$ cat src/rtl/fact_pkg.sv
// Shared constants and FSM encoding for the factorial controller.
// Optional overflow detection is enabled by defining FACT_OVF_DETECT_EN.
package fact_pkg;
    localparam int          FACT_N_W    = 4;
    localparam int          FACT_DATA_W = 32;
    localparam int unsigned FACT_ONE    = 1;

    typedef logic [1:0] state_t;
    localparam state_t ST_IDLE = 2'd0;
    localparam state_t ST_LOAD = 2'd1;
    localparam state_t ST_RUN  = 2'd2;
    localparam state_t ST_DONE = 2'd3;
endpackage

$ cat src/rtl/fact_ctrl_if.sv
// Bundle of user-side request/result signals and down-counter strobes.
// slave: the controller; master: the user logic plus the counter.
interface fact_ctrl_if
    import fact_pkg::*;
#(
    parameter int N_W    = FACT_N_W,
    parameter int DATA_W = FACT_DATA_W
);
    logic              go;
    logic [N_W-1:0]    n;
    logic [N_W-1:0]    cnt_in;
    logic [N_W-1:0]    cnt_n;
    logic              LD_CNT;
    logic              CNT_EN;
    logic [DATA_W-1:0] product;
    logic              busy;
    logic              done;
    logic              ovf;

    modport slave (
        input  go, n, cnt_in,
        output cnt_n, LD_CNT, CNT_EN, product, busy, done, ovf
    );

    modport master (
        output go, n, cnt_in,
        input  cnt_n, LD_CNT, CNT_EN, product, busy, done, ovf
    );
endinterface

$ cat src/rtl/fact_prod_reg.sv
// Product register: init-to-one, multiply-by-count, optional overflow compare.
// FACT_OVF_DETECT_EN adds the sticky ovf flag and the early-exit indication.
module fact_prod_reg
    import fact_pkg::*;
#(
    parameter int N_W    = FACT_N_W,
    parameter int DATA_W = FACT_DATA_W
) (
    input  logic              clk,
    input  logic              rst_n,
    input  logic              init_i,
    input  logic              mul_en_i,
    input  logic [N_W-1:0]    cnt_i,
    output logic [DATA_W-1:0] product_o,
    output logic              ovf_o,
    output logic              ovf_now_o
);
    logic [DATA_W-1:0] product_q, product_d;
    logic [DATA_W-1:0] mul_lo;

`ifdef FACT_OVF_DETECT_EN
    logic [DATA_W+N_W-1:0] mul_full;
    logic                  ovf_q, ovf_d;

    assign mul_full  = {{N_W{1'b0}}, product_q} * {{DATA_W{1'b0}}, cnt_i};
    assign mul_lo    = mul_full[DATA_W-1:0];
    assign ovf_now_o = mul_en_i & (|mul_full[DATA_W+N_W-1:DATA_W]);

    always_comb begin
        ovf_d = ovf_q;
        if (init_i)         ovf_d = 1'b0;
        else if (ovf_now_o) ovf_d = 1'b1;
    end

    always_ff @(posedge clk or negedge rst_n) begin
        if (!rst_n) ovf_q <= 1'b0;
        else        ovf_q <= ovf_d;
    end

    assign ovf_o = ovf_q;
`else
    // Without detection the product simply wraps modulo 2^DATA_W.
    assign mul_lo    = product_q * {{(DATA_W-N_W){1'b0}}, cnt_i};
    assign ovf_now_o = 1'b0;
    assign ovf_o     = 1'b0;
`endif

    always_comb begin
        product_d = product_q;
        if (init_i)        product_d = DATA_W'(FACT_ONE);
        else if (mul_en_i) product_d = mul_lo;
    end

    always_ff @(posedge clk or negedge rst_n) begin
        if (!rst_n) product_q <= '0;
        else        product_q <= product_d;
    end

    assign product_o = product_q;
endmodule

$ cat src/rtl/fact_ctrl.sv
// Factorial controller: drives LD_CNT/CNT_EN into a down-counter, accumulates n!.
// Optional overflow early-exit when FACT_OVF_DETECT_EN is defined.
module fact_ctrl
    import fact_pkg::*;
#(
    parameter int N_W    = FACT_N_W,
    parameter int DATA_W = FACT_DATA_W
) (
    input  logic        clk,
    input  logic        rst_n,
    fact_ctrl_if.slave  bus
);
    state_t         state_q, state_d;
    logic [N_W-1:0] cnt_n_q, cnt_n_d;
    logic           mul_en;
    logic           ovf_now;

    // A returned count of 0 or 1 ends the run; 0 is treated like 1.
    assign mul_en = (state_q == ST_RUN) && (bus.cnt_in > N_W'(1));

    always_comb begin
        state_d = state_q;
        cnt_n_d = cnt_n_q;
        case (state_q)
            ST_IDLE: begin
                if (bus.go) begin
                    state_d = ST_LOAD;
                    cnt_n_d = bus.n;
                end
            end
            ST_LOAD: state_d = ST_RUN;
            ST_RUN:  if (!mul_en || ovf_now) state_d = ST_DONE;
            ST_DONE: state_d = ST_IDLE;
            default: state_d = ST_IDLE;
        endcase
    end

    always_ff @(posedge clk or negedge rst_n) begin
        if (!rst_n) begin
            state_q <= ST_IDLE;
            cnt_n_q <= '0;
        end else begin
            state_q <= state_d;
            cnt_n_q <= cnt_n_d;
        end
    end

    fact_prod_reg #(
        .N_W    (N_W),
        .DATA_W (DATA_W)
    ) u_prod (
        .clk       (clk),
        .rst_n     (rst_n),
        .init_i    (state_q == ST_LOAD),
        .mul_en_i  (mul_en),
        .cnt_i     (bus.cnt_in),
        .product_o (bus.product),
        .ovf_o     (bus.ovf),
        .ovf_now_o (ovf_now)
    );

    assign bus.cnt_n  = cnt_n_q;
    assign bus.LD_CNT = (state_q == ST_LOAD);
    assign bus.CNT_EN = mul_en;
    assign bus.busy   = (state_q != ST_IDLE);
    assign bus.done   = (state_q == ST_DONE);
endmodule

$ cat src/flat_wrapper.sv
// flat-port wrapper written by rule: the top's interface ports become plain ports
module fact_ctrl_flat import fact_pkg::*;
#(
    parameter int N_W    = FACT_N_W,
    parameter int DATA_W = FACT_DATA_W
)
  (clk, rst_n, bus_go, bus_n, bus_cnt_in, bus_cnt_n, bus_LD_CNT, bus_CNT_EN, bus_product, bus_busy, bus_done, bus_ovf);
  fact_ctrl_if #(.N_W(N_W), .DATA_W(DATA_W)) bus_i ();
  input  logic clk;
  input  logic rst_n;
  input wire logic [$bits(bus_i.go)-1:0] bus_go;
  input wire logic [$bits(bus_i.n)-1:0] bus_n;
  input wire logic [$bits(bus_i.cnt_in)-1:0] bus_cnt_in;
  output wire logic [$bits(bus_i.cnt_n)-1:0] bus_cnt_n;
  output wire logic [$bits(bus_i.LD_CNT)-1:0] bus_LD_CNT;
  output wire logic [$bits(bus_i.CNT_EN)-1:0] bus_CNT_EN;
  output wire logic [$bits(bus_i.product)-1:0] bus_product;
  output wire logic [$bits(bus_i.busy)-1:0] bus_busy;
  output wire logic [$bits(bus_i.done)-1:0] bus_done;
  output wire logic [$bits(bus_i.ovf)-1:0] bus_ovf;
  assign bus_i.go = bus_go;
  assign bus_i.n = bus_n;
  assign bus_i.cnt_in = bus_cnt_in;
  assign bus_cnt_n = bus_i.cnt_n;
  assign bus_LD_CNT = bus_i.LD_CNT;
  assign bus_CNT_EN = bus_i.CNT_EN;
  assign bus_product = bus_i.product;
  assign bus_busy = bus_i.busy;
  assign bus_done = bus_i.done;
  assign bus_ovf = bus_i.ovf;
  fact_ctrl #(.N_W(N_W), .DATA_W(DATA_W)) u_core (.clk(clk), .rst_n(rst_n), .bus(bus_i));
endmodule
$ cat config.mk
export PLATFORM = ihp-sg13g2
export DESIGN_NAME = fact_ctrl_flat
export DESIGN_NICKNAME = d
export VERILOG_FILES = /design/src/rtl/fact_pkg.sv /design/src/rtl/fact_ctrl_if.sv /design/src/rtl/fact_prod_reg.sv /design/src/rtl/fact_ctrl.sv /design/src/flat_wrapper.sv
export SDC_FILE = /design/constraint.sdc
export NUM_CORES = 1
export LEC_CHECK = 0
export ABC_AREA = 1
export BUFFER_PORTS_ARGS = -buffer_cell sg13g2_buf_2
export CAP_MARGIN = 20
export CORE_MARGIN = 25
export CORE_UTILIZATION = 50
export DETAILED_ROUTE_END_ITERATION = 8
export PLACE_DENSITY = 0.71
export SYNTH_ARGS = -nofsm -noshare
export SYNTH_HDL_FRONTEND = slang
export SYNTH_SLANG_ARGS = --single-unit
$ cat constraint.sdc
create_clock -name clk -period 2.7 [get_ports clk]
set_input_delay 0.405 -clock clk [delete_from_list [all_inputs] [get_ports clk]]
set_output_delay 0.405 -clock clk [all_outputs]
set_load 0.1 [all_outputs]
==> metrics.yaml, run 1 <==
run_status:
  status: "finished, violations left"
  violations: "negative setup slack"
place:
  port_buffers: 50
  routabilityCongestion: 0.5053
  dp.final_hpwl_um: 15830
synthesis:
  ys_seq_area_share_pct: 20.13
  synth_common_cells: "nand2_1, nor2_1, inv_1"
  synth_area_leaders: "dfrbpq_1, nand2_1, nor2_1"
  synth_most_common_cell: "nand2_1"
  synth_top_area_share_pct: 20.13
  syn_area_per_cell_um2: 10.70
  syn_area_um2: 9248
  ys_seq_elements: 38
  synth_top_area_cell: "dfrbpq_1"
  synth.distinct_cells: 26
  ys.warnings.count: 1
  ys.flop_type: "dfrbpq_1"
  syn_nets: 875
  syn_inst: 864
global_route:
  grt_pass1_wl_um: 37920
  overflow: 0
  antenna_found_initial: 0
  grt_max_degree: 9
  grt_pass1_vias: 6273
  grt_usage_pct: 9.210
clocking:
  clkLatencyLatePin_ps: 230
  cts_hold_buf: 0
  numCtsBuffers: 9
  cts.sinks: 38
  cts_tree: "built"
  clk_pin_slew_ps: 50
  ctsRootBufferMaster: "buf_4"
  clock_path_buffers: 2
  htreeDepth: 3
worst_hold_path:
  hp-class: "register to register"
  hp-start: "u_core.bus.cnt_n[3]$_DFFE_PN0P_"
layout:
  nNetsFinal: 1214
  fillers: 1039
  final_util_pct: 67.34
  drive_above_1_share_pct: 12.75
  syn_to_final_growth_pct: 30.39
  multi_input_area_um2: 6575
  num_antenna_cells: 0
  regArea_um2: 1872
worst_setup_path:
  worstReg2RegStart: "u_core.u_prod.product_o[2]$_DFFE_PN0P_"
  worstSetupPathType: "register to register"
  start_kind: "register"
  slowest_stage: "dfrbpq_2"
  slowest_delay_ps: 240
  crit_required_ps: 2820
  endpoint_kind: "register"
  arrival_ps: 3140
  path_common_cell: "nand2_2"
  crit_start: "u_core.u_prod.product_o[2]$_DFFE_PN0P_"
  cp_max_fo: 5
pwr:
  leakagePower_nw: 410.8
  vdd_drop_max_uv: 7765
  power.density_nw_per_um2: 430.9
  power_mw: 5.196
detailed_routing:
  drc: 0
  first_pass_iters: 5
  drtAntennaViolNets: 0
  wl_per_cell_um: 18.12
  vias: 6242
  wl_um: 21890
  viasPerCell: 5.167
  drt_iter0_drc: 329
sta:
  worstMarginPinSlew_ps: 338.5
  finalCritPeriodShare_pct: 111.9
  drv_fanout: 0
  fin_skew_ps: 6.264
  period_needed_ps: 3022
  setup_viol: 10
  finalHoldViolCount: 0
  setup_ws_ps: -321.8
  slew_viol_final: 0
  rsz0062_at_grt: "true"
  slew_headroom_pct: 86.50
  max_freq_ghz: 0.3309
die:
  rows: 35
  start_util_pct: 51.64
  taps: 0
  die_y_um: 186
  ioPinCount: 52
  core_um2: 17910
  die_area_um2: 34600
  dieWidth_um: 186
run:
  drv_cap: 0
-- sequential cells by signal (all words and copies together) (netlist names) --
name	count
u_core.state_q	2
u_core.u_prod.product_o	32
u_core.bus.cnt_n	4
-- kinds of logic (layout without fill, tap and decap cells) --
logic type,Yosys count,count (layout),synth area share (%)
AND/OR/NAND/NOR,462,462,40.57
buffers and inverters,133,477,9.182
XOR/XNOR,117,117,18.36
AO/OA/AOI/OAI,109,109,10.89
flip-flops,38,38,20.13
multiplexers,4,4,0.7848
other,1,1,0.07848
-- final cells by class --
class                      instances  share of cell area, %
sequential                        38                  15.53
multi-input combinational        692                  54.53
timing repair buffer             349                  23.32
inverter                         112                  5.086
clock inverter                     2                0.09028
tie                                1                0.06019
clock buffer                      14                  1.384
-- cells in the final DEF (no fill, tap or decap), types with 9 or more instances in the layout --
cell and count:
buf_8 11, buf_2 55, a21oi_1 39, dfrbpq_1 32
nand2_2 61, inv_1 112, nand2b_1 36, nand3_1 48
buf_4 9, nor2_1 141, xor2_1 60, xnor2_1 57
nand2_1 156, o21ai_1 60, buf_1 288
-- report_power, final --
part	switching, mW	internal (mW)
logic	2.33	1.30
registers	0.196	1.08
clock network	0.151	0.145
total	2.67	2.52
-- through the flow --
stage	cell area, um2	hold WS, ps	setup TNS (ps)	std cells	setup slack [ps]
after floorplan	9297	320.9	-170.3	864	-85.22
after global placement	11040	307.3	-1095	1102	-230.5
after detailed placement	11040	309.9	-1832	1102	-374.3
after CTS	12180	323.4	-104.6	1239	-46.53
after global routing	12060	330.3	-4226	1208	-563.1
final	12060	319.2	-1530	1208	-321.8
-- worst max-delay path, delay by kind of cell, from the launching register on --
kind | cells | cell delay (ps)
DFF | 1 | 240
AOI/OAI and AO/OA | 1 | 190
xor gates and xnor gates | 4 | 560
and+or+nand+nor | 32 | 1900
-- final timing paths --
| check | slack, ps | endpoint | cells after the start |
|---|---|---|---|
| max | -320 | u_core.u_prod.product_o[30]$_DFFE_PN0P_ | 37 |
| min | 320 | u_core.bus.cnt_n[3]$_DFFE_PN0P_ | 1 |
| max reg2reg | -320 | u_core.u_prod.product_o[30]$_DFFE_PN0P_ | 37 |
| min reg2reg | 320 | u_core.bus.cnt_n[3]$_DFFE_PN0P_ | 1 |
| max in group asynchronous | 1770 | u_core.u_prod.product_o[29]$_DFFE_PN0P_ | 3 |
| min in group asynchronous | 410 | u_core.bus.cnt_n[1]$_DFFE_PN0P_ | 1 |
-- per-layer routing --
metal	GRT usage, %	wire [um]	vias to the layer above
Metal3	13.47	8955	197
Metal4	0.5906	1127	2
Metal1	-	-	3366
Metal2	24.02	11790	2677
Metal5	0	17	-
-- what timing repair did --
item / 4_1_cts / 5_1_grt
setup endpoints to repair: 4 / 18
setup buffers: 121 / 30
gates resized for setup: 13 / 20
cloned: 0 / 0
pin swaps: 19 / 28
(Power assumes the default switching activity.)
==> inputs of run 2 (changes only) <==
- CORE_UTILIZATION: 50 -> 57
- PLACE_DENSITY: 0.71 -> 0.8
- RECOVER_POWER: default -> 25
==> run 2 against run 1 <==
  * The flow still finishes with violations (negative setup slack)
  * Critical path type is now primary input to register
  * Non-clock buffer count rose by 9
  * Cell count rose by 0.75%
  * Global-route usage rose by 1.4 points
  * Combinational power rose by 11%
  * Sequential share of layout area barely moved
  * Die area fell by 9.1%
  * First-iteration DRC count rose by 27%
  * Routed wire length rose by 7.1%
  * Clock skew rose by 3.1 ps
  * Critical endpoint is now u_core.u_prod.product_o[31]$_DFFE_PN0P_
  * Highest routed layer is now Metal4
  * Register-to-register slack improved by 40 ps
==> metrics.yaml, run 2 (synthesis results as in run 1) <==
run_status:
  status: "finished, violations left"
  violations: "negative setup slack"
worst_hold_path:
  whs_path_depth: 1
  hp-start: "u_core.bus.cnt_n[0]$_DFFE_PN0P_"
  min_to: "u_core.bus.cnt_n[0]$_DFFE_PN0P_"
  hp-class: "register to register"
pwr:
  power.share.switching_pct: 51.33
  power.internal_mw: 2.722
  vdd_drop_max_uv: 9612
  p_comb_share_pct: 72.0
  seqPwrFrac_pct: 22.7
  p_sw_mw: 2.871
  leakagePower_nw: 302.7
  power.density_nw_per_um2: 462.5
  power_frac_clock_pct: 5.3
die:
  taps: 0
  ioPinCount: 52
  dieWidth_um: 177.4
  start_util_pct: 58.51
  die_area_um2: 31460
  core_um2: 15810
  rows: 33
  die_y_um: 177.4
sta:
  period_needed_ps: 3013
  slew_headroom_pct: 84.90
  setup_viol: 10
  max_freq_ghz: 0.3319
  fin_skew_ps: 9.390
  finalCritPeriodShare_pct: 111.6
  setup_ws_ps: -313.3
  worstMarginPinSlew_ps: 378.6
  drv_fanout: 0
  rsz0062_at_grt: "true"
  slew_viol_final: 0
  finalHoldViolCount: 0
layout:
  final_util_pct: 76.52
  nNetsFinal: 1223
  syn_to_final_growth_pct: 30.78
  num_antenna_cells: 0
  largest_reg_flops: 32
  drive_above_1_share_pct: 13.89
  layout_common_cells: "buf_1, nand2_1, nor2_1"
  final_common_cell: "buf_1"
  fin_cells: 1217
place:
  port_buffers: 50
  routabilityCongestion: 0.5049
  post-place-cells: 1112
  dp.final_hpwl_um: 15530
global_route:
  antenna_found_initial: 0
  grt_usage_pct: 10.56
  grt_pass1_vias: 6428
  grt_max_degree: 9
  grt_pass1_wl_um: 39280
  overflow: 0
worst_setup_path:
  slowest_delay_ps: 160
  crit_required_ps: 2820
  path_common_cell: "nand2_2"
  slowest_stage: "nor2_1"
  ff2ff_path_depth: 40
  rrSetupSlack_ps: -280
  timing.rr.end: "u_core.u_prod.product_o[30]$_DFFE_PN0P_"
  worstSetupPathType: "primary input to register"
  arrival_ps: 3130
  cp_max_fo: 6
  endpoint_kind: "register"
  start_kind: "primary input"
  worstReg2RegStart: "u_core.u_prod.product_o[1]$_DFFE_PN0P_"
detailed_routing:
  dr_wl_metal4_um: 2775
  drtAntennaViolNets: 0
  first_pass_iters: 4
  top_layer: "Metal4"
  metal3WireLength_um: 8978
  viasPerCell: 5.398
  drt_iter0_drc: 419
  drc: 0
  vias: 6569
  wirelength_metal2_um: 11700
  wl_per_cell_um: 19.27
  wl_um: 23460
clocking:
  cts_hold_buf: 0
  htreeDepth: 3
  numCtsBuffers: 9
  cts.sinks: 38
  clk_pin_slew_ps: 50
  cts_tree: "built"
  ctsRootBufferMaster: "buf_4"
  clkLatencyLatePin_ps: 230
  clock_path_buffers: 2
run:
  drv_cap: 0
run 2: changes by cell type in the layout (fill, tap and decap cells not counted), sizes merged:
cell,delta
buf,+9
run 2: final cells by class:
class                      instances  area, um2
multi-input combinational        692       6583
fill                             747       3712
timing repair buffer             358       2840
sequential                        38       1872
inverter                         112      615.1
clock buffer                      14      166.9
clock inverter                     2      10.89
tie                                1      7.258
run 2: through the flow:
stage	cell area [um2]	TNS, ps	power (mW)	worst slack [ps]	hold WS, ps
after global placement	11100	-1062	4.652	-219.9	308.4
after global routing	12090	-4445	6.009	-513.5	328.2
after CTS	12200	-83.18	5.400	-33.91	322.7
after floorplan	9297	-170.3	3.814	-85.22	320.9
final	12090	-2073	5.593	-313.3	318.5
after detailed placement	11100	-1828	4.742	-337.1	311.5
run 2: worst max-delay path by stage:
stage / depth (start not counted) / start / end
6_report: 41 / bus_cnt_in[1] / u_core.u_prod.product_o[31]$_DFFE_PN0P_
4_1_cts: 37 / u_core.u_prod.product_o[2]$_DFFE_PN0P_ / u_core.u_prod.product_o[30]$_DFFE_PN0P_
2_1_floorplan: 37 / bus_cnt_in[3] / u_core.u_prod.product_o[30]$_DFFE_PN0P_
3_5_place_dp: 40 / bus_cnt_in[3] / u_core.u_prod.product_o[30]$_DFFE_PN0P_
5_1_grt: 39 / u_core.u_prod.product_o[2]$_DFFE_PN0P_ / u_core.u_prod.product_o[30]$_DFFE_PN0P_
3_3_place_gp: 35 / bus_cnt_in[2] / u_core.u_prod.product_o[30]$_DFFE_PN0P_
run 2: critical path: cells and delay by family:
family | cells | cell delay (ps)
simple gates | 36 | 2210
buf+inv | 3 | 320
compound gates | 2 | 180
run 2: power groups by stage:
stage / sequential [mW] / combinational [mW] / clock, mW
2_1_floorplan: 1.87 / 1.94 / 0
3_3_place_gp: 1.28 / 3.37 / 0
3_5_place_dp: 1.28 / 3.46 / 0
4_1_cts: 1.27 / 3.83 / 0.293
5_1_grt: 1.30 / 4.39 / 0.320
6_report: 1.27 / 4.03 / 0.297
run 2: timing repair:
action	CTS	global route
gates resized for setup	8	32
endpoints found under the setup margin	4	18
setup buffers	121	31
pin swaps	20	24
run 2: metal layers:
| metal | track usage (%) | vias up |
|---|---|---|
| Metal3 | 14.32 | 375 |
| Metal2 | 26.64 | 2809 |
| Metal1 | - | 3385 |
| Metal4 | 3.074 | 0 |
| Metal5 | 0 | - |
==> inputs of run 3 (changes only) <==
- BUFFER_PORTS_ARGS: -buffer_cell sg13g2_buf_2 -> default
- CORE_MARGIN: 25 -> default
- CORE_UTILIZATION: 57 -> 60
- DONT_BUFFER_PORTS: default -> 1
- PLACE_DENSITY: 0.8 -> 0.79
- RECOVER_POWER: 25 -> 100
==> run 3 against run 2 <==
  * The flow still finishes with violations (negative setup slack)
  * First-iteration DRC count up 21%
  * Sequential power up 10%
  * Combinational power down 18%
  * Core utilization down 4.6 points
  * Critical path depth up 1
  * Critical path type is now register to register
  * Setup slack worse by 11 ps
  * Final area down 11%
  * Largest cell class unchanged
  * Cell count down 13%
  * Hold slack worse by 51 ps
  * Total power down 10%
  * Critical endpoint is now u_core.u_prod.product_o[29]$_DFFE_PN0P_
==> metrics.yaml, run 3 (synthesis results as in run 1) <==
run_status:
  status: "finished, violations left"
  violations: "negative setup slack"
worst_setup_path:
  critPathTopFamily: "simple AND/OR/NAND/NOR gates"
  worstSetupPathType: "register to register"
  worstReg2RegStart: "u_core.u_prod.product_o[1]$_DFFE_PN0P_"
  slowest_stage: "dfrbpq_2"
  ff2ff_path_depth: 42
  crit_required_ps: 2800
  rrSetupSlack_ps: -320
  slowest_delay_ps: 210
  start_kind: "register"
  path_common_cell: "nand2_2"
  worst-path-buf-inv: 6
  arrival_ps: 3130
  endpoint_kind: "register"
  timing.rr.end: "u_core.u_prod.product_o[29]$_DFFE_PN0P_"
  cp_max_fo: 4
clocking:
  numCtsBuffers: 9
  ctsRootBufferMaster: "buf_4"
  clk_pin_slew_ps: 60
  cts_tree: "built"
  cts_hold_buf: 0
  clkLatencyLatePin_ps: 240
  cts.sinks: 38
  clock_path_buffers: 2
  htreeDepth: 3
layout:
  syn_to_final_growth_pct: 16.48
  final_util_pct: 71.91
  layout_common_cells: "buf_1, nand2_1, nor2_1"
  largest_reg_flops: 32
  nNetsFinal: 1065
  fin_cells: 1059
  num_antenna_cells: 0
  drive_above_1_share_pct: 10.01
  final_common_cell: "buf_1"
  final_cell_area_um2: 10770
place:
  place_area_um2: 9872
  post-place-cells: 958
  dp.final_hpwl_um: 14550
  dp_slack_ps: -342.2
  routabilityCongestion: 0.4961
  port_buffers: 0
global_route:
  grt_pass1_vias: 5846
  grt_usage_pct: 11.82
  antenna_found_initial: 0
  grt_max_degree: 39
  grt_pass1_wl_um: 35990
  overflow: 0
pwr:
  power.internal_mw: 2.360
  p_comb_share_pct: 65.9
  seqPwrFrac_pct: 27.8
  power.density_nw_per_um2: 465.7
  power.share.switching_pct: 52.95
  leakagePower_nw: 312.6
  p_sw_mw: 2.656
  vdd_drop_max_uv: 9504
  power_frac_clock_pct: 6.3
  power_mw: 5.017
detailed_routing:
  viasPerCell: 5.712
  first_pass_iters: 5
  drc: 0
  drtAntennaViolNets: 0
  wl_um: 21270
  vias: 6049
  wl_per_cell_um: 20.08
  drt_iter0_drc: 508
die:
  dieWidth_um: 159.2
  die_area_um2: 25330
  rows: 32
  ioPinCount: 52
  taps: 0
  core_um2: 14980
  start_util_pct: 61.74
  die_y_um: 159.2
sta:
  slew_viol_final: 0
  setup_tns_ps: -2179
  fin_skew_ps: 12.48
  drv_fanout: 0
  rsz0062_at_grt: "true"
  hold_ws_ps: 267.5
  slew_headroom_pct: 76.95
  setup_viol: 11
  period_needed_ps: 3025
  max_freq_ghz: 0.3306
  setup_ws_ps: -324.7
  finalHoldViolCount: 0
  finalCritPeriodShare_pct: 112.0
  worstMarginPinSlew_ps: 578.0
worst_hold_path:
  hp-class: "primary input to async pin"
run:
  drv_cap: 0
[run 3: changes by cell type in the layout (fill, tap and decap cells not counted), sizes merged]
cell and delta:
buf -158
[run 3: routing by layer]
metal   wire length, um  global-route usage [%]  up-vias  share of wire, %
Metal1                -                       -     3077                 -
Metal2            10850                   31.71     2612                51
Metal4             2213                   2.256        7                10
Metal3             8137                   15.58      353                38
Metal5               66                       0        -              0.31
[run 3: power groups by stage]
stage                     Clock, mW  Sequential (mW)  Combinational (mW)
final                         0.316             1.40                3.30
after global routing          0.345             1.42                3.65
after CTS                     0.316             1.40                3.19
after detailed placement          0             1.41                3.01
after global placement            0             1.40                2.92
after floorplan                   0             1.87                1.94
[run 3: worst max path at each step]
| stage | slack (ps) | cells past startpoint | start | to |
|---|---|---|---|---|
| detailed placement | -340 | 40 | bus_cnt_in[3] | u_core.u_prod.product_o[30]$_DFFE_PN0P_ |
| global placement | -140 | 39 | bus_cnt_in[3] | u_core.u_prod.product_o[30]$_DFFE_PN0P_ |
| CTS | -100 | 39 | u_core.u_prod.product_o[2]$_DFFE_PN0P_ | u_core.u_prod.product_o[31]$_DFFE_PN0P_ |
| global route | -530 | 40 | u_core.u_prod.product_o[1]$_DFFE_PN0P_ | u_core.u_prod.product_o[31]$_DFFE_PN0P_ |
| floorplan | -90 | 37 | bus_cnt_in[3] | u_core.u_prod.product_o[30]$_DFFE_PN0P_ |
| finish | -320 | 42 | u_core.u_prod.product_o[1]$_DFFE_PN0P_ | u_core.u_prod.product_o[29]$_DFFE_PN0P_ |
[run 3: area by class of cell]
type	count	area (um2)
flip-flops and latches	38	1869
inverters	112	615.1
multi-input cells	692	6594
clock buffers	14	166.9
tie cells	1	7.258
repair buffers	200	1510
fillers	776	4208
clock inverters	2	10.89
[run 3: timing repair]
| action | 4_1_cts | 5_1_grt |
|---|---|---|
| resized for setup | 3 | 26 |
| pin swaps | 12 | 17 |
| endpoints found under the setup margin | 6 | 18 |
| setup buffers | 104 | 23 |
[run 3: worst reg2reg max path, delay by kind of cell (launching register included)]
kind / cells / stage delay, ps
compound gates: 3 / 200
xor+xnor: 2 / 270
buf+inv: 6 / 510
flops: 1 / 210
simple gates: 31 / 1740
